## config.mk

```make
export PLATFORM = ihp-sg13g2
export DESIGN_NAME = pulse_stretch_flat
export DESIGN_NICKNAME = d
export VERILOG_FILES = /design/src/rtl/pulse_stretch_if.sv /design/src/rtl/pulse_stretch.sv /design/src/flat_wrapper.sv
export SDC_FILE = /design/constraint.sdc
export NUM_CORES = 1
export LEC_CHECK = 0
export BUFFER_PORTS_ARGS = -buffer_cell sg13g2_buf_2
export CORE_UTILIZATION = 32
export DETAILED_ROUTE_END_ITERATION = 7
export SLEW_MARGIN = 15
export SYNTH_ARGS = -nofsm -noshare
export SYNTH_HDL_FRONTEND = slang
export SYNTH_SLANG_ARGS = --single-unit
```

## constraint.sdc

```tcl
create_clock -name clk -period 1.65 [get_ports clk]
set_input_delay 0.495 -clock clk [delete_from_list [all_inputs] [get_ports clk]]
set_output_delay 0.495 -clock clk [all_outputs]
set_load 0.05 [all_outputs]
```

## src/rtl/pulse_stretch_if.sv

```systemverilog
// Event/pulse bus of the pulse stretcher: the event input plus the stretched
// output and its status flags.
interface pulse_stretch_if #(
  parameter int PEND_W = 2
);
  logic              inp;
  logic              out;
  logic              busy;
  logic [PEND_W-1:0] pending;
  logic              overflow;

  modport master (output inp, input out, busy, pending, overflow);
  modport slave  (input inp, output out, busy, pending, overflow);
endinterface

```

## src/rtl/pulse_stretch.sv

```systemverilog
// Turns rising edges on inp into fixed-length output pulses with a guaranteed
// low gap; events arriving while a pulse is in progress are queued.
module pulse_stretch #(
  parameter int ON_CYCLES  = 8,
  parameter int OFF_CYCLES = 4,
  parameter int CNT_W      = 16,
  parameter int PEND_W     = 2
) (
  input  logic           clk,
  input  logic           rst_n,
  pulse_stretch_if.slave bus
);

  typedef enum logic [1:0] {IDLE, ON, GAP} state_t;

  localparam logic [CNT_W-1:0]  ON_LOAD  = CNT_W'(ON_CYCLES - 1);
  localparam logic [CNT_W-1:0]  OFF_LOAD = CNT_W'(OFF_CYCLES - 1);
  localparam logic [PEND_W-1:0] PEND_MAX = '1;

  state_t            state_q, state_d;
  logic [CNT_W-1:0]  timer_q, timer_d;
  logic [PEND_W-1:0] pending_q, pending_d;
  logic              out_q, out_d;
  logic              busy_q, busy_d;
  logic              overflow_q, overflow_d;
  logic              prev_q;
  logic              armed_q;
  logic              ev;
  logic              queueEv;
  logic              startFromQueue;

  // armed_q masks the first edge after reset so a level already high is not an event.
  assign ev = armed_q & bus.inp & ~prev_q;

  always_ff @(posedge clk or negedge rst_n) begin
    if (!rst_n) begin
      state_q    <= IDLE;
      timer_q    <= '0;
      pending_q  <= '0;
      out_q      <= 1'b0;
      busy_q     <= 1'b0;
      overflow_q <= 1'b0;
      prev_q     <= 1'b0;
      armed_q    <= 1'b0;
    end else begin
      state_q    <= state_d;
      timer_q    <= timer_d;
      pending_q  <= pending_d;
      out_q      <= out_d;
      busy_q     <= busy_d;
      overflow_q <= overflow_d;
      prev_q     <= bus.inp;
      armed_q    <= 1'b1;
    end
  end

  always_comb begin
    state_d        = state_q;
    timer_d        = timer_q;
    out_d          = out_q;
    pending_d      = pending_q;
    overflow_d     = overflow_q;
    queueEv        = 1'b0;
    startFromQueue = 1'b0;

    case (state_q)
      IDLE: begin
        if (ev) begin
          state_d = ON;
          timer_d = ON_LOAD;
          out_d   = 1'b1;
        end
      end
      ON: begin
        queueEv = ev;
        if (timer_q != '0) begin
          timer_d = timer_q - 1'b1;
        end else begin
          state_d = GAP;
          timer_d = OFF_LOAD;
          out_d   = 1'b0;
        end
      end
      GAP: begin
        if (timer_q != '0) begin
          timer_d = timer_q - 1'b1;
          queueEv = ev;
        end else if (pending_q != '0) begin
          state_d        = ON;
          timer_d        = ON_LOAD;
          out_d          = 1'b1;
          startFromQueue = 1'b1;
          queueEv        = ev;
        end else if (ev) begin
          // An event landing exactly at the end of the gap starts the next pulse directly.
          state_d = ON;
          timer_d = ON_LOAD;
          out_d   = 1'b1;
        end else begin
          state_d = IDLE;
        end
      end
      default: begin
        state_d = IDLE;
        out_d   = 1'b0;
      end
    endcase

    if (queueEv && !startFromQueue) begin
      if (pending_q == PEND_MAX) begin
        overflow_d = 1'b1;
      end else begin
        pending_d = pending_q + 1'b1;
      end
    end else if (!queueEv && startFromQueue) begin
      pending_d = pending_q - 1'b1;
    end
  end

  assign busy_d = (state_d != IDLE);

  assign bus.out      = out_q;
  assign bus.busy     = busy_q;
  assign bus.pending  = pending_q;
  assign bus.overflow = overflow_q;

endmodule

```

## src/flat_wrapper.sv

```systemverilog
// flat-port wrapper written by rule: the top's interface ports become plain ports
module pulse_stretch_flat 
#(
  parameter int ON_CYCLES  = 8,
  parameter int OFF_CYCLES = 4,
  parameter int CNT_W      = 16,
  parameter int PEND_W     = 2
)
  (clk, rst_n, bus_inp, bus_out, bus_busy, bus_pending, bus_overflow);
  pulse_stretch_if #(.PEND_W(PEND_W)) bus_i ();
  input  logic clk;
  input  logic rst_n;
  input wire logic [$bits(bus_i.inp)-1:0] bus_inp;
  output wire logic [$bits(bus_i.out)-1:0] bus_out;
  output wire logic [$bits(bus_i.busy)-1:0] bus_busy;
  output wire logic [$bits(bus_i.pending)-1:0] bus_pending;
  output wire logic [$bits(bus_i.overflow)-1:0] bus_overflow;
  assign bus_i.inp = bus_inp;
  assign bus_out = bus_i.out;
  assign bus_busy = bus_i.busy;
  assign bus_pending = bus_i.pending;
  assign bus_overflow = bus_i.overflow;
  pulse_stretch #(.ON_CYCLES(ON_CYCLES), .OFF_CYCLES(OFF_CYCLES), .CNT_W(CNT_W), .PEND_W(PEND_W)) u_core (.clk(clk), .rst_n(rst_n), .bus(bus_i));
endmodule
```

## ihp-sg13g2_excerpts/config.mk

```make
# From ihp-sg13g2/config.mk (excerpt)
# The design's config.mk overrides what is set with ?=.
export DONT_USE_CELLS += \
sg13g2_lgcp_1 \
sg13g2_sighold \
sg13g2_slgcp_1 \
sg13g2_dfrbp_2
export IO_PLACER_V ?= Metal2
export IO_PLACER_H ?= Metal3
export CORE_MARGIN ?= 17.5
export PLACE_DENSITY ?= 0.65
export MIN_ROUTING_LAYER    ?= Metal2
export MAX_ROUTING_LAYER    ?= Metal5
```

## ihp-sg13g2_excerpts/tech.lef

```lef
# From ihp-sg13g2/lef/sg13g2_tech.lef (excerpt)
LAYER Metal1
  TYPE ROUTING ;
  DIRECTION HORIZONTAL ;
  PITCH 0.42 ;
  WIDTH 0.16 ;
END Metal1
LAYER Metal2
  TYPE ROUTING ;
  DIRECTION VERTICAL ;
  PITCH 0.48 ;
  WIDTH 0.20 ;
END Metal2
LAYER Metal3
  TYPE ROUTING ;
  DIRECTION HORIZONTAL ;
  PITCH 0.42 ;
  WIDTH 0.20 ;
END Metal3
LAYER Metal4
  TYPE ROUTING ;
  DIRECTION VERTICAL ;
  PITCH 0.48 ;
  WIDTH 0.20 ;
END Metal4
LAYER Metal5
  TYPE ROUTING ;
  DIRECTION HORIZONTAL ;
  PITCH 0.42 ;
  WIDTH 0.20 ;
END Metal5
# From ihp-sg13g2/lef/sg13g2_stdcell.lef (excerpt)
SITE CoreSite
  CLASS CORE ;
  SIZE 0.48 BY 3.78 ;
END CoreSite
```

## ihp-sg13g2_excerpts/setRC.tcl

```tcl
# From ihp-sg13g2/setRC.tcl (excerpt)
# kohm/um and pF/um, for estimates until the routed wires are extracted.
set_layer_rc -layer Metal2 -resistance 2.53519E-03 -capacitance 1.69121E-04
set_layer_rc -layer Metal3 -resistance 1.54329E-03 -capacitance 1.82832E-04
set_layer_rc -layer Metal4 -resistance 6.31424E-04 -capacitance 1.66454E-04
set_layer_rc -layer Metal5 -resistance 6.84051E-04 -capacitance 8.57431E-05
set_wire_rc -signal -resistance 2.07259E-03 -capacitance 1.73072E-04
set_wire_rc -clock -resistance 2.48603E-03 -capacitance 1.44812E-04
```

## ihp-sg13g2_excerpts/cells.lib

```liberty
/* Excerpt of the cell library that the flow read, with its values unchanged. It holds, for a
   selection of cell families, the type with the most total area after synthesis (run 1). Some cells
   of the worst setup path after synthesis (run 1) are included. Some of that path's arcs have their
   delay table, with only the index points near the path's slews and loads. The other tables are
   samples, cut to their first index points. Other cells, attributes and tables are omitted. */
/* ihp-sg13g2/lib/sg13g2_stdcell_typ_1p20V_25C.lib */
library (sg13g2_stdcell_typ_1p20V_25C) {
  delay_model : table_lookup;
  capacitive_load_unit (1,pf);
  leakage_power_unit : "1pW";
  time_unit : "1ns";
  voltage_unit : "1V";
  nom_temperature : 25;
  nom_voltage : 1.2;
  operating_conditions (sg13g2_stdcell_typ_1p20V_25C) {
    process : 1;
    temperature : 25;
    voltage : 1.2;
  }
  power_lut_template (POWER_7x7ds1) {
    variable_1 : input_transition_time;
    variable_2 : total_output_net_capacitance;
  }
  lu_table_template (TIMING_DELAY_7x7ds1) {
    variable_1 : input_net_transition;
    variable_2 : total_output_net_capacitance;
  }
  power_lut_template (passive_POWER_7x1ds1) {
    variable_1 : input_transition_time;
  }
  cell (sg13g2_a21oi_1) {
    area : 9.072;
    cell_leakage_power : 114.477;
    pin (Y) {
      direction : "output";
      function : "!((A1*A2)+B1)";
    }
    pin (A1) {
      direction : "input";
      capacitance : 0.00301392;
    }
    pin (A2) {
      direction : "input";
      capacitance : 0.00304949;
    }
    pin (B1) {
      direction : "input";
      capacitance : 0.00287829;
    }
  }
  cell (sg13g2_buf_1) {
    area : 7.2576;
    pin (X) {
      direction : "output";
      function : "A";
      timing () {
        related_pin : "A";
        timing_sense : positive_unate;
        timing_type : combinational;
        cell_rise (TIMING_DELAY_7x7ds1) {
          index_1 ("0.0186, 0.0966, 0.174");
          index_2 ("0.001, 0.0234, 0.039");
          values ( \
            "0.0497009, 0.115315, 0.158891", \
            "0.0829743, 0.149228, 0.192875", \
            "0.103788, 0.170779, 0.214343" \
          );
        }
      }
    }
    pin (A) {
      direction : "input";
      capacitance : 0.00226339;
    }
  }
  cell (sg13g2_dfrbpq_1) {
    area : 48.9888;
    cell_leakage_power : 510.516;
    pin (Q) {
      direction : "output";
      function : "IQ";
    }
    pin (CLK) {
      direction : "input";
      capacitance : 0.00276968;
      internal_power () {
        rise_power (passive_POWER_7x1ds1) {
          index_1 ("0.0186, 0.0966, 0.174");
          values ( \
            "0.0110468, 0.0106605, 0.0106869" \
          );
        }
      }
    }
    pin (D) {
      direction : "input";
      capacitance : 0.00141962;
    }
    pin (RESET_B) {
      direction : "input";
      capacitance : 0.00508666;
    }
    ff (IQ,IQN) {
      clear : "RESET_B'";
      clocked_on : "CLK";
      next_state : "D";
    }
  }
  cell (sg13g2_nand2_1) {
    area : 7.2576;
    cell_leakage_power : 81.2456;
    pin (Y) {
      direction : "output";
      function : "!(A*B)";
    }
    pin (A) {
      direction : "input";
      capacitance : 0.00288593;
    }
    pin (B) {
      direction : "input";
      capacitance : 0.00297812;
    }
  }
  cell (sg13g2_nand3b_1) {
    area : 12.7008;
    pin (Y) {
      direction : "output";
      function : "!(!A_N*B*C)";
      timing () {
        related_pin : "B";
        timing_sense : negative_unate;
        timing_type : combinational;
        cell_rise (TIMING_DELAY_7x7ds1) {
          index_1 ("0.0186, 0.0966, 0.174");
          index_2 ("0.001, 0.0234, 0.039");
          values ( \
            "0.0291764, 0.0932452, 0.136665", \
            "0.0570372, 0.136611, 0.18119", \
            "0.0722879, 0.171515, 0.220624" \
          );
        }
      }
      timing () {
        related_pin : "C";
        timing_sense : negative_unate;
        timing_type : combinational;
        cell_rise (TIMING_DELAY_7x7ds1) {
          index_1 ("0.174, 0.3294");
          index_2 ("0.001, 0.0234");
          values ( \
            "0.0798479, 0.175476", \
            "0.103538, 0.231987" \
          );
        }
      }
    }
    pin (A_N) {
      direction : "input";
      capacitance : 0.00222256;
    }
    pin (B) {
      direction : "input";
      capacitance : 0.00297309;
    }
    pin (C) {
      direction : "input";
      capacitance : 0.00298984;
    }
  }
  cell (sg13g2_nand4_1) {
    area : 10.8864;
    pin (Y) {
      direction : "output";
      function : "!(A*B*C*D)";
      timing () {
        related_pin : "C";
        timing_sense : negative_unate;
        timing_type : combinational;
        cell_fall (TIMING_DELAY_7x7ds1) {
          index_1 ("0.0186, 0.0966, 0.174");
          index_2 ("0.001, 0.0234, 0.039");
          values ( \
            "0.0791897, 0.257114, 0.379621", \
            "0.10484, 0.287102, 0.410026", \
            "0.122763, 0.31317, 0.436788" \
          );
        }
      }
    }
    pin (A) {
      direction : "input";
      capacitance : 0.00287103;
    }
    pin (B) {
      direction : "input";
      capacitance : 0.00301034;
    }
    pin (C) {
      direction : "input";
      capacitance : 0.00302907;
    }
    pin (D) {
      direction : "input";
      capacitance : 0.00299934;
    }
  }
  cell (sg13g2_nor2_1) {
    area : 7.2576;
    cell_leakage_power : 82.9235;
    pin (Y) {
      direction : "output";
      function : "!(A+B)";
    }
    pin (A) {
      direction : "input";
      capacitance : 0.00304068;
    }
    pin (B) {
      direction : "input";
      capacitance : 0.00291906;
    }
  }
  cell (sg13g2_nor2b_1) {
    area : 9.072;
    pin (Y) {
      direction : "output";
      function : "!(A+!B_N)";
      timing () {
        related_pin : "B_N";
        timing_sense : positive_unate;
        timing_type : combinational;
        cell_rise (TIMING_DELAY_7x7ds1) {
          index_1 ("0.0966, 0.174, 0.3294");
          index_2 ("0.001, 0.0234");
          values ( \
            "0.105429, 0.236985", \
            "0.126989, 0.258726", \
            "0.15766, 0.290193" \
          );
        }
      }
    }
    pin (A) {
      direction : "input";
      capacitance : 0.00292348;
    }
    pin (B_N) {
      direction : "input";
      capacitance : 0.00226593;
    }
  }
  cell (sg13g2_o21ai_1) {
    area : 9.072;
    cell_leakage_power : 126.64;
    pin (Y) {
      direction : "output";
      function : "!((A1+A2)*B1)";
      internal_power () {
        related_pin : "B1";
        rise_power (POWER_7x7ds1) {
          index_1 ("0.0186, 0.0966, 0.174");
          index_2 ("0.001, 0.0234, 0.039");
          values ( \
            "0.00172614, 0.00224959, 0.00224182", \
            "0.00156982, 0.00200902, 0.00204874", \
            "0.00172095, 0.00186158, 0.00200056" \
          );
        }
      }
    }
    pin (A1) {
      direction : "input";
      capacitance : 0.00337155;
    }
    pin (A2) {
      direction : "input";
      capacitance : 0.0033406;
    }
    pin (B1) {
      direction : "input";
      capacitance : 0.00320963;
    }
  }
}
```

== The excerpt's cells in the synthesized netlist (run 1) ==
{| class="wikitable"
|+ Instances and area
! library cell !! count !! area of all instances (µm²)
|-
| dfrbpq_1 || 25 || 1,224.7
|-
| o21ai_1 || 21 || 190.5
|-
| nor2_1 || 16 || 116.1
|-
| nand2_1 || 15 || 108.9
|-
| a21oi_1 || 11 || 99.8
|-
| nand4_1 || 4 || 43.5
|-
| nand3b_1 || 3 || 38.1
|-
| buf_1 || 5 || 36.3
|-
| nor2b_1 || 4 || 36.3
|-
| types not in the excerpt (19) || 68 || 701.9
|-
| total || 172 || 2,596.1
|}

== Slew, load and delay along the worst setup path after synthesis (run 1) ==
Ideal clock, no wire load.

* Path kind: input port to flip-flop
* Input arrival: 0.4950 ns

{| class="wikitable"
|+ Arcs
! library cell !! arc !! transitions !! slew at the input (ns) !! fanout !! load capacitance (pF) !! cell delay (ns) !! output arrival (ns)
|-
| nand3b_1 || B->Y || fall->rise || 0.0000 || 1 || 0.0023 || 0.0260 || 0.5210
|-
| buf_1 || A->X || rise->rise || 0.0322 || 8 || 0.0233 || 0.1209 || 0.6420
|-
| nor2b_1 || B_N->Y || rise->rise || 0.1033 || 2 || 0.0060 || 0.1370 || 0.7789
|-
| nand4_1 || D->Y || rise->fall || 0.0750 || 4 || 0.0114 || 0.1858 || 0.9647
|-
| nand3b_1 || C->Y || fall->rise || 0.1765 || 1 || 0.0031 || 0.0894 || 1.0541
|-
| nand4_1 || C->Y || rise->fall || 0.0643 || 1 || 0.0014 || 0.0977 || 1.1518
|}

* Arrival time: 1.1518 ns
* Required time: 1.5176 ns
* Path slack: 0.3658 ns

==> out/results.txt, run 1 <==
Final Hold Fails -> 0
Chip Width -> 125.1 um
Vias -> 1289
DRT iter0 DRCs -> 37
post-DP HPWL -> 3139 um
f_max -> 733.3 MHz
Ant. Diodes -> 0
Final setup violation count -> 0
Critical Path Max Stage Delay -> 0.29 ns
Comb pwr share -> 1.9%
Post-DP Area -> 2680 um2
pins over their fanout limit -> 0
NumNets Final -> 197
die area -> 15640 um2
Slew @ Worst Pin -> 0.3235 ns
share of layout cells above drive strength 1 -> 8.205%
Metal4 routed WL -> 110 um
most frequent cells in the layout -> dfrbpq_1 (25), o21ai_1 (21), inv_1 (19), nor2_1 (16)
Die H -> 125.1 um
fin crit period -> 1.364 ns
Post-Syn Area -> 2596 um2
Initial Util -> 33.27%
Worst Path Max Fanout -> 7
Vias/cell -> 6.610
Peak VDD IR -> 0.003503 V
# IOs -> 8
1st-pass router iterations -> 4
Worst Setup End Kind -> flip-flop
Setup crit start kind -> flip-flop
H-tree Lvls -> 2
Skew-Pair Late Insertion Delay -> 0.20 ns
total of max-cap violations -> 0
post-route setup TNS -> 0 ns
min-delay src -> u_core.bus.overflow
register area share after synthesis -> 47.17%
Int Pwr -> 892.3 uW
P&R area growth vs syn -> 6.639%
Pleak -> 321.5 nW
number of global-route vias before repair -> 1252
DRC -> 0
RSZ-0062 raised after global routing -> false
synthesized instance count -> 172
critical path cell sequence -> or4_1 -> nor3_2 -> buf_1 -> a221oi_1 -> o21ai_1 -> o21ai_1
power density cells -> 379.0 nW/um2
routed wl Metal3 -> 1915 um
IO buf count -> 7
total power draw -> 1.049 mW
routed wire length -> 4181 um
Avg Cell Area, Syn -> 15.10 um2
clock tree buffer depth -> 2
Crit path top cell by count -> o21ai_1
row count -> 23
worst setup path startpoint -> u_core.timer_q[0]
Worst EP arrival -> 1.44 ns
CP max-delay cell -> or4_1
P_sw -> 156.6 uW
share of power burned in registers -> 73.4%
Clock power frac -> 24.7%
clk slew on worst S/H paths -> 0.05 ns
wl on Metal2 -> 2155 um
count of cell types in the netlist -> 28
DP Worst Slack -> 0.2526 ns
required time of the critical path -> 1.73 ns
Synthesized Nets -> 175
Post-CTS Setup Bufs -> 0
Final ANT Viol Nets -> 0
Post-CTS Resized -> 0
status -> completed
Clock Sinks -> 25
core area -> 7804 um2
Yosys warnings -> 1
Design Area, Final -> 2769 um2
switch share -> 14.93%
CTS root buf -> buf_4
Slew headroom -> 87.10%
Hold Crit Class -> flip-flop to flip-flop
clk_skew -> 0.008311 ns
CTS buffer count -> 5
first-pass GRT wire length -> 7077 um
largest net degree at the start of global routing -> 9
Final period util -> 82.65%
synthesized flop and latch total -> 25
n_taps -> 0
setup ws final -> 0.2863 ns
Remaining Overflow, GRT -> 0
Max Transition Viols Final -> 0
CTS Hold Bufs -> 0
all-layer global routing usage -> 3.908%
CTS tree -> built
initial antenna violation count -> 0
Setup CP Type -> flip-flop to flip-flop
commonest non-fill, non-tap cell in the layout -> dfrbpq_1
Critical R2R Launch -> u_core.timer_q[0]
Routed WL per cell -> 21.44 um
RD Place Congestion -> 0.4388
==> cells by family after synthesis <==
| family | synth area share (%) |
|---|---|
| other cells | 0.2796 |
| buf+inv | 7.129 |
| simple gates | 25.23 |
| compound gates | 18.51 |
| flops | 47.17 |
| xor+xnor | 1.677 |
==> state kept, by name, indices dropped and copies added (netlist names) <==
| register | count |
|---|---|
| u_core.timer_q | 16 |
| u_core.bus.pending | 2 |
| u_core.state_q | 2 |
| u_core.armed_q | 1 |
| u_core.bus.busy | 1 |
| u_core.bus.out | 1 |
| u_core.bus.overflow | 1 |
| u_core.prev_q | 1 |
==> critical path: cells and delay by family (launching register included) <==
kind                   cells  cell delay (ns)
and+or+nand+nor            2             0.51
AOI/OAI and AO/OA          3             0.31
DFF                        1             0.23
buffers and inverters      1             0.20
==> through the flow <==
step	utilization, %	hold slack (ns)	std cells
after floorplan	-	0.2640	172
after global placement	34.34	0.2727	187
after detailed placement	34.34	0.2737	187
after CTS	35.48	0.2882	195
after global routing	35.48	0.3013	195
final	35.48	0.2816	195
==> cell usage after synthesis <==
master | count | area share [%]
nor2_1 | 16 | 4.5
a21oi_1 | 11 | 3.8
buf_1 | 5 | 1.4
buf_4 | 1 | 0.56
or4_1 | 3 | 1.7
or2_1 | 2 | 0.70
a21o_1 | 1 | 0.49
a21oi_2 | 1 | 0.56
inv_1 | 16 | 3.4
xnor2_1 | 1 | 0.56
a22oi_1 | 7 | 2.9
and2_1 | 2 | 0.70
xor2_1 | 2 | 1.1
nor2b_1 | 4 | 1.4
dfrbpq_1 | 25 | 47
buf_8 | 2 | 1.8
o21ai_1 | 21 | 7.3
nand3_1 | 4 | 1.4
a221oi_1 | 6 | 3.4
tiehi | 1 | 0.28
nand2_1 | 15 | 4.2
nor3_1 | 3 | 1.0
nand3b_1 | 3 | 1.5
nand4_1 | 4 | 1.7
and3_1 | 1 | 0.49
nand2b_1 | 10 | 3.5
nor3_2 | 2 | 1.3
nor4_1 | 3 | 1.3
==> layer usage <==
metal	track usage (%)	part of all wire (%)	vias up
Metal1	-	-	667
Metal3	6.125	46	36
Metal4	0	2.6	0
Metal2	9.985	52	586
Metal5	0	0	-
==> power groups by stage <==
stage	sequential [mW]	clock (mW)	combinational, mW
finish	0.770	0.259	0.0201
global route	0.769	0.284	0.0224
CTS	0.770	0.265	0.0202
detailed placement	0.781	0	0.0199
global placement	0.781	0	0.0198
floorplan	0.782	0	0.00548
==> path summary, 6_finish.rpt <==
path	end	slack, ns	cells after the start
worst min register to register	u_core.bus.overflow	0.28	2
worst max-delay path	u_core.timer_q[13]	0.29	6
min in group asynchronous	u_core.timer_q[7]	0.53	1
worst min-delay path	u_core.bus.overflow	0.28	2
worst max register to register	u_core.timer_q[13]	0.29	6
max in group asynchronous	u_core.timer_q[5]	0.79	2
==> area by class of cell <==
type                       instances  area (um2)
clock buffer                       5       72.58
clock inverter                     3       16.33
fill                             519        5035
inverter                          16       87.09
multi-input combinational        122        1179
sequential                        25        1225
tie                                1       7.258
timing repair buffer              23       181.4
No activity file was read; power rests on OpenSTA's default activity.
==> run 2: changes to the inputs <==
==> constraint.sdc (replaced) <==
create_clock -name clk -period 1.2 [get_ports clk]
set_input_delay 0.36 -clock clk [delete_from_list [all_inputs] [get_ports clk]]
set_output_delay 0.36 -clock clk [all_outputs]
set_load 0.05 [all_outputs]
==> run 2 against run 1 <==
  * The run now ends with negative setup slack unresolved
  * Sequential share of layout area fell by 4.2 points
  * Clock skew is 0.0033 ns lower
  * Register-to-register slack got worse by 0.29 ns
  * Non-clock buffer count grew 33
  * Via count up 5.6%
  * Critical path type unchanged
==> out/results.txt, run 2 (synthesis gave the netlist of run 1 again) <==
path depth of the worst reg2reg path -> 7
failing checks -> negative setup slack
clock tree buffer depth -> 2
Peak VDD IR -> 0.003090 V
Inst Count DP -> 213
Chip Width -> 125.1 um
share of layout cells above drive strength 1 -> 14.47%
routed wire length -> 4626 um
core area -> 7804 um2
Worst R2R Setup Slack -> -0.008 ns
Setup CP Type -> flip-flop to flip-flop
DRT iter0 DRCs -> 78
CTS tree -> built
number of global-route vias before repair -> 1400
most frequent cells in the layout -> buf_1 (37), dfrbpq_1 (24), o21ai_1 (21), inv_1 (19), buf_2 (18)
setup ws final -> -0.007964 ns
Largest register FFs -> 16
Final ANT Viol Nets -> 0
all-layer global routing usage -> 4.281%
Slew @ Worst Pin -> 0.2246 ns
Die H -> 125.1 um
Clock power frac -> 24.0%
hold endpoint -> u_core.prev_q
1st-pass router iterations -> 4
Final setup violation count -> 2
Clock Sinks -> 25
Worst Setup End Kind -> flip-flop
Hold Crit Class -> primary input to flip-flop
Design Area, Final -> 3066 um2
DP Worst Slack -> -0.06200 ns
post-DP HPWL -> 3432 um
Comb pwr share -> 2.0%
Pleak -> 306.3 nW
Remaining Overflow, GRT -> 0
Metal4 routed WL -> 78 um
RD Place Congestion -> 0.4355
P&R area growth vs syn -> 18.10%
power density cells -> 467.4 nW/um2
switch share -> 14.25%
P_sw -> 204.2 uW
Critical R2R Launch -> u_core.timer_q[7]
Reg with most FFs -> u_core.timer_q
Post-DP Area -> 2879 um2
CTS root buf -> buf_4
Skew-Pair Late Insertion Delay -> 0.20 ns
Slew headroom -> 91.04%
required time of the critical path -> 1.28 ns
min-delay src -> bus_inp
CTS buffer count -> 5
routed wl Metal3 -> 2082 um
post-route insts no fill -> 228
commonest non-fill, non-tap cell in the layout -> buf_1
first-pass GRT wire length -> 7552 um
row count -> 23
Int Pwr -> 1.229 mW
reg2reg end -> u_core.bus.busy
Initial Util -> 33.27%
Vias/cell -> 5.969
CTS Hold Bufs -> 0
IO buf count -> 7
pins over their fanout limit -> 0
wl on Metal2 -> 2465 um
Setup crit start kind -> flip-flop
initial antenna violation count -> 0
Max Transition Viols Final -> 0
Ant. Diodes -> 0
total of max-cap violations -> 0
Final period util -> 100.7%
clk_skew -> 0.004999 ns
DRC -> 0
fin crit period -> 1.208 ns
f_max -> 827.8 MHz
die area -> 15640 um2
fin util -> 39.29%
H-tree Lvls -> 2
Worst Hold Depth -> 1
# IOs -> 8
Worst EP arrival -> 1.29 ns
n_taps -> 0
status -> finished, violations left
Final Hold Fails -> 0
clk slew on worst S/H paths -> 0.05 ns
Vias -> 1361
largest net degree at the start of global routing -> 9
Worst Path Max Fanout -> 6
hold slack -> 0.2583 ns
share of power burned in registers -> 74.0%
NumNets Final -> 230
Routed WL per cell -> 20.29 um
RSZ-0062 raised after global routing -> true
run 2: cell types whose count changed in the layout (fill, tap and decap cells not counted), sizes merged:
cell  before  now
buf       28   61
run 2: area by class of cell:
type	instances	area, um2
multi-input combinational	122	1210
timing repair buffer	56	446.3
clock inverter	3	16.33
tie	1	7.258
fill	515	4737
clock buffer	5	72.58
sequential	25	1227
inverter	16	87.09
run 2: critical path, cell delays in order, from the launching register on:
cell and delay [ns]:
dfrbpq_2 0.20, or4_1 0.24, nor3_2 0.19, nand4_1 0.19, buf_2 0.13, buf_1 0.07, nand2_1 0.04, o21ai_1 0.05
run 2: per-stage QoR:
stage / setup TNS, ns / total power [mW]
3_3_place_gp: -0.3299 / 1.101
4_1_cts: 0 / 1.446
6_report: -0.008602 / 1.433
3_5_place_dp: -0.2575 / 1.102
2_1_floorplan: 0 / 1.083
5_1_grt: -0.6734 / 1.483
run 2: routing by layer:
| metal | global-route usage (%) | share of wire (%) | up-vias |
|---|---|---|---|
| Metal3 | 6.899 | 45 | 15 |
| Metal2 | 10.68 | 53 | 615 |
| Metal4 | 0 | 1.7 | 0 |
| Metal5 | 0 | 0 | - |
| Metal1 | - | - | 731 |
run 2: worst max path at each step:
| stage | to | cells after the start | startpoint | slack [ns] |
|---|---|---|---|---|
| finish | u_core.bus.busy | 7 | u_core.timer_q[7] | -0.008 |
| global route | u_core.timer_q[1] | 6 | u_core.timer_q[7] | -0.09 |
| CTS | u_core.timer_q[1] | 5 | u_core.timer_q[9] | 0.01 |
| detailed placement | u_core.timer_q[1] | 6 | bus_inp | -0.06 |
| global placement | u_core.timer_q[1] | 6 | bus_inp | -0.09 |
| floorplan | u_core.bus.pending[0] | 6 | u_core.timer_q[0] | 0.04 |
run 2: what timing repair did:
item | 4_1_cts | 5_1_grt
setup buffers | 0 | 7
gates resized for setup | 0 | 13
endpoints found under the setup margin | 0 | 20
run 2: power by group through the flow:
stage | Combinational, mW | Clock, mW | Sequential [mW]
2_1_floorplan | 0.00753 | 0 | 1.08
3_3_place_gp | 0.0281 | 0 | 1.07
3_5_place_dp | 0.0286 | 0 | 1.07
4_1_cts | 0.0287 | 0.358 | 1.06
5_1_grt | 0.0319 | 0.392 | 1.06
6_report | 0.0284 | 0.344 | 1.06
==> run 3: changes to the inputs <==
--- a/config.mk
+++ b/config.mk
@@ -8,6 +8,7 @@
 export BUFFER_PORTS_ARGS = -buffer_cell sg13g2_buf_2
 export CORE_UTILIZATION = 32
 export DETAILED_ROUTE_END_ITERATION = 7
+export SETUP_SLACK_MARGIN = 0.5
 export SLEW_MARGIN = 15
 export SYNTH_ARGS = -nofsm -noshare
 export SYNTH_HDL_FRONTEND = slang
==> run 3 against run 2 <==
  * The run still ends with negative setup slack unresolved
  * Sequential power is essentially flat
  * Combinational power increased by 18%
  * Worst setup slack worse by 0.018 ns
  * Routed wire length up 12%
  * Clock-buffer cell count is the same
  * Final area grew 13%
  * Hold slack better by 0.041 ns
  * Via count is 8.3% higher
  * Sequential share of layout area is 4.5 points lower
  * Cell count rose by 9.2%
  * Critical path depth rose by 1
  * Core utilization grew 5.3 points
  * Critical endpoint is now u_core.timer_q[0]
  * Largest power group unchanged
==> out/results.txt, run 3 (synthesis gave the netlist of run 1 again) <==
status -> finished, violations left
failing checks -> negative setup slack
Vias -> 1474
Worst Setup End Kind -> flip-flop
post-route setup TNS -> -0.07999 ns
routed wire length -> 5181 um
IO buf count -> 7
Vias/cell -> 5.920
most frequent cells in the layout -> buf_1 (46), o21ai_1 (21), inv_1 (19), buf_2 (19), dfrbpq_1 (19)
Reg with most FFs -> u_core.timer_q
power density cells -> 418.2 nW/um2
wl on Metal2 -> 3011 um
DRT iter0 DRCs -> 75
Final setup violation count -> 6
1st-pass router iterations -> 4
Filler cells -> 482
clk_skew -> 0.01235 ns
initial antenna violation count -> 0
routed wl Metal3 -> 2035 um
Final ANT Viol Nets -> 0
# IOs -> 8
Final Hold Fails -> 0
Critical Path Max Stage Delay -> 0.23 ns
pins over their fanout limit -> 0
Worst R2R Setup Slack -> -0.03 ns
Peak VDD IR -> 0.002581 V
core area -> 7804 um2
Worst Path Max Fanout -> 4
Final period util -> 102.2%
commonest non-fill, non-tap cell in the layout -> buf_1
H-tree Lvls -> 2
Skew-Pair Late Insertion Delay -> 0.21 ns
all-layer global routing usage -> 4.667%
post-DP HPWL -> 3461 um
CTS root buf -> buf_4
Setup crit start kind -> flip-flop
clock tree buffer depth -> 2
Clock Sinks -> 25
Seq. cell area -> 1236 um2
Design Area, Final -> 3480 um2
Critical R2R Launch -> u_core.timer_q[7]
RSZ-0062 raised after global routing -> true
Slew headroom -> 91.40%
RD Place Congestion -> 0.4355
Metal4 routed WL -> 134 um
critical path cell sequence -> or4_1 -> nor3_2 -> buf_2 -> nand4_1 -> buf_4 -> buf_1 -> nand2b_1 -> a221oi_1
hold slack -> 0.2997 ns
clk slew on worst S/H paths -> 0.06 ns
Chip Width -> 125.1 um
largest net degree at the start of global routing -> 9
row count -> 23
required time of the critical path -> 1.29 ns
Largest register FFs -> 16
fin crit period -> 1.226 ns
Routed WL per cell -> 20.81 um
number of global-route vias before repair -> 1425
hold endpoint -> u_core.timer_q[15]
Worst Hold Depth -> 2
n_taps -> 0
Inst Count DP -> 218
Worst EP arrival -> 1.31 ns
CTS Hold Bufs -> 0
f_max -> 815.4 MHz
reg2reg end -> u_core.timer_q[0]
P&R area growth vs syn -> 34.03%
CP max-delay cell -> or4_1
CTS buffer count -> 5
CTS tree -> built
Hold Crit Class -> flip-flop to flip-flop
DRC -> 0
path depth of the worst reg2reg path -> 8
Pleak -> 289.8 nW
fin util -> 44.59%
Initial Util -> 33.27%
Multi-input gate area -> 1259 um2
post-route insts no fill -> 249
Setup CP Type -> flip-flop to flip-flop
first-pass GRT wire length -> 8215 um
Slew @ Worst Pin -> 0.2156 ns
Ant. Diodes -> 0
min-delay src -> u_core.timer_q[15]
total of max-cap violations -> 0
setup ws final -> -0.02645 ns
NumNets Final -> 251
die area -> 15640 um2
share of layout cells above drive strength 1 -> 24.50%
Die H -> 125.1 um
Remaining Overflow, GRT -> 0
Max Transition Viols Final -> 0
Post-DP Area -> 2950 um2
## run 3: cell types whose count changed in the layout (fill, tap and decap cells not counted), moves of 2 or more
cell and change:
dfrbpq_1 -5, nand2_1 -3, nor2_2 +2, a21oi_1 -5, nor2_1 -2, buf_8 +10
a21oi_2 +5, dfrbpq_2 +5, buf_1 +9, nand2_2 +3
## run 3: how the worst max path moves through the flow
stage	from	slack (ns)	end
6_report	u_core.timer_q[7]	-0.03	u_core.timer_q[0]
5_1_grt	u_core.timer_q[4]	-0.08	u_core.timer_q[1]
4_1_cts	u_core.timer_q[1]	0.04	u_core.bus.pending[0]
3_5_place_dp	bus_inp	-0.06	u_core.bus.busy
3_3_place_gp	bus_inp	-0.05	u_core.timer_q[1]
2_1_floorplan	u_core.timer_q[1]	0.08	u_core.bus.pending[0]
## run 3: final cells by class
type | count | share of cell area (%)
multi-input cells | 122 | 36.18
flip-flops and latches | 25 | 35.51
repair buffers | 77 | 23.04
inverters | 16 | 2.503
clock buffers | 5 | 2.086
clock inverters | 3 | 0.4692
tie cells | 1 | 0.2086
## run 3: critical path, delay by kind of cell (launching register included)
family / cells / cell delay (ns)
flops: 1 / 0.19
buf+inv: 3 / 0.31
compound gates: 1 / 0.06
simple gates: 4 / 0.57
## run 3: metrics by stage
step           power, mW  setup slack [ns]
5_1_grt            1.506          -0.07809
3_5_place_dp       1.103          -0.06225
3_3_place_gp       1.103          -0.04757
2_1_floorplan      1.084           0.08095
4_1_cts            1.461           0.04372
6_report           1.455          -0.02645
## run 3: metal layers
| layer | track usage [%] | share of wire [%] | vias to the layer above |
|---|---|---|---|
| Metal1 | - | - | 771 |
| Metal4 | 0 | 2.6 | 0 |
| Metal2 | 12.97 | 58 | 677 |
| Metal3 | 6.535 | 39 | 26 |
| Metal5 | 0 | 0 | - |
## run 3: timing repair
item                                    CTS  global route
endpoints found under the setup margin   28            28
cloned                                    0             0
gates resized for setup                  32            16
pin swaps                                10            18
setup buffers                            17             6
## run 3: where the power goes
| part | switching [mW] | internal (mW) |
|---|---|---|
| clock network | 0.199 | 0.162 |
| logic | 0.0209 | 0.0126 |
| registers | 0.00160 | 1.06 |
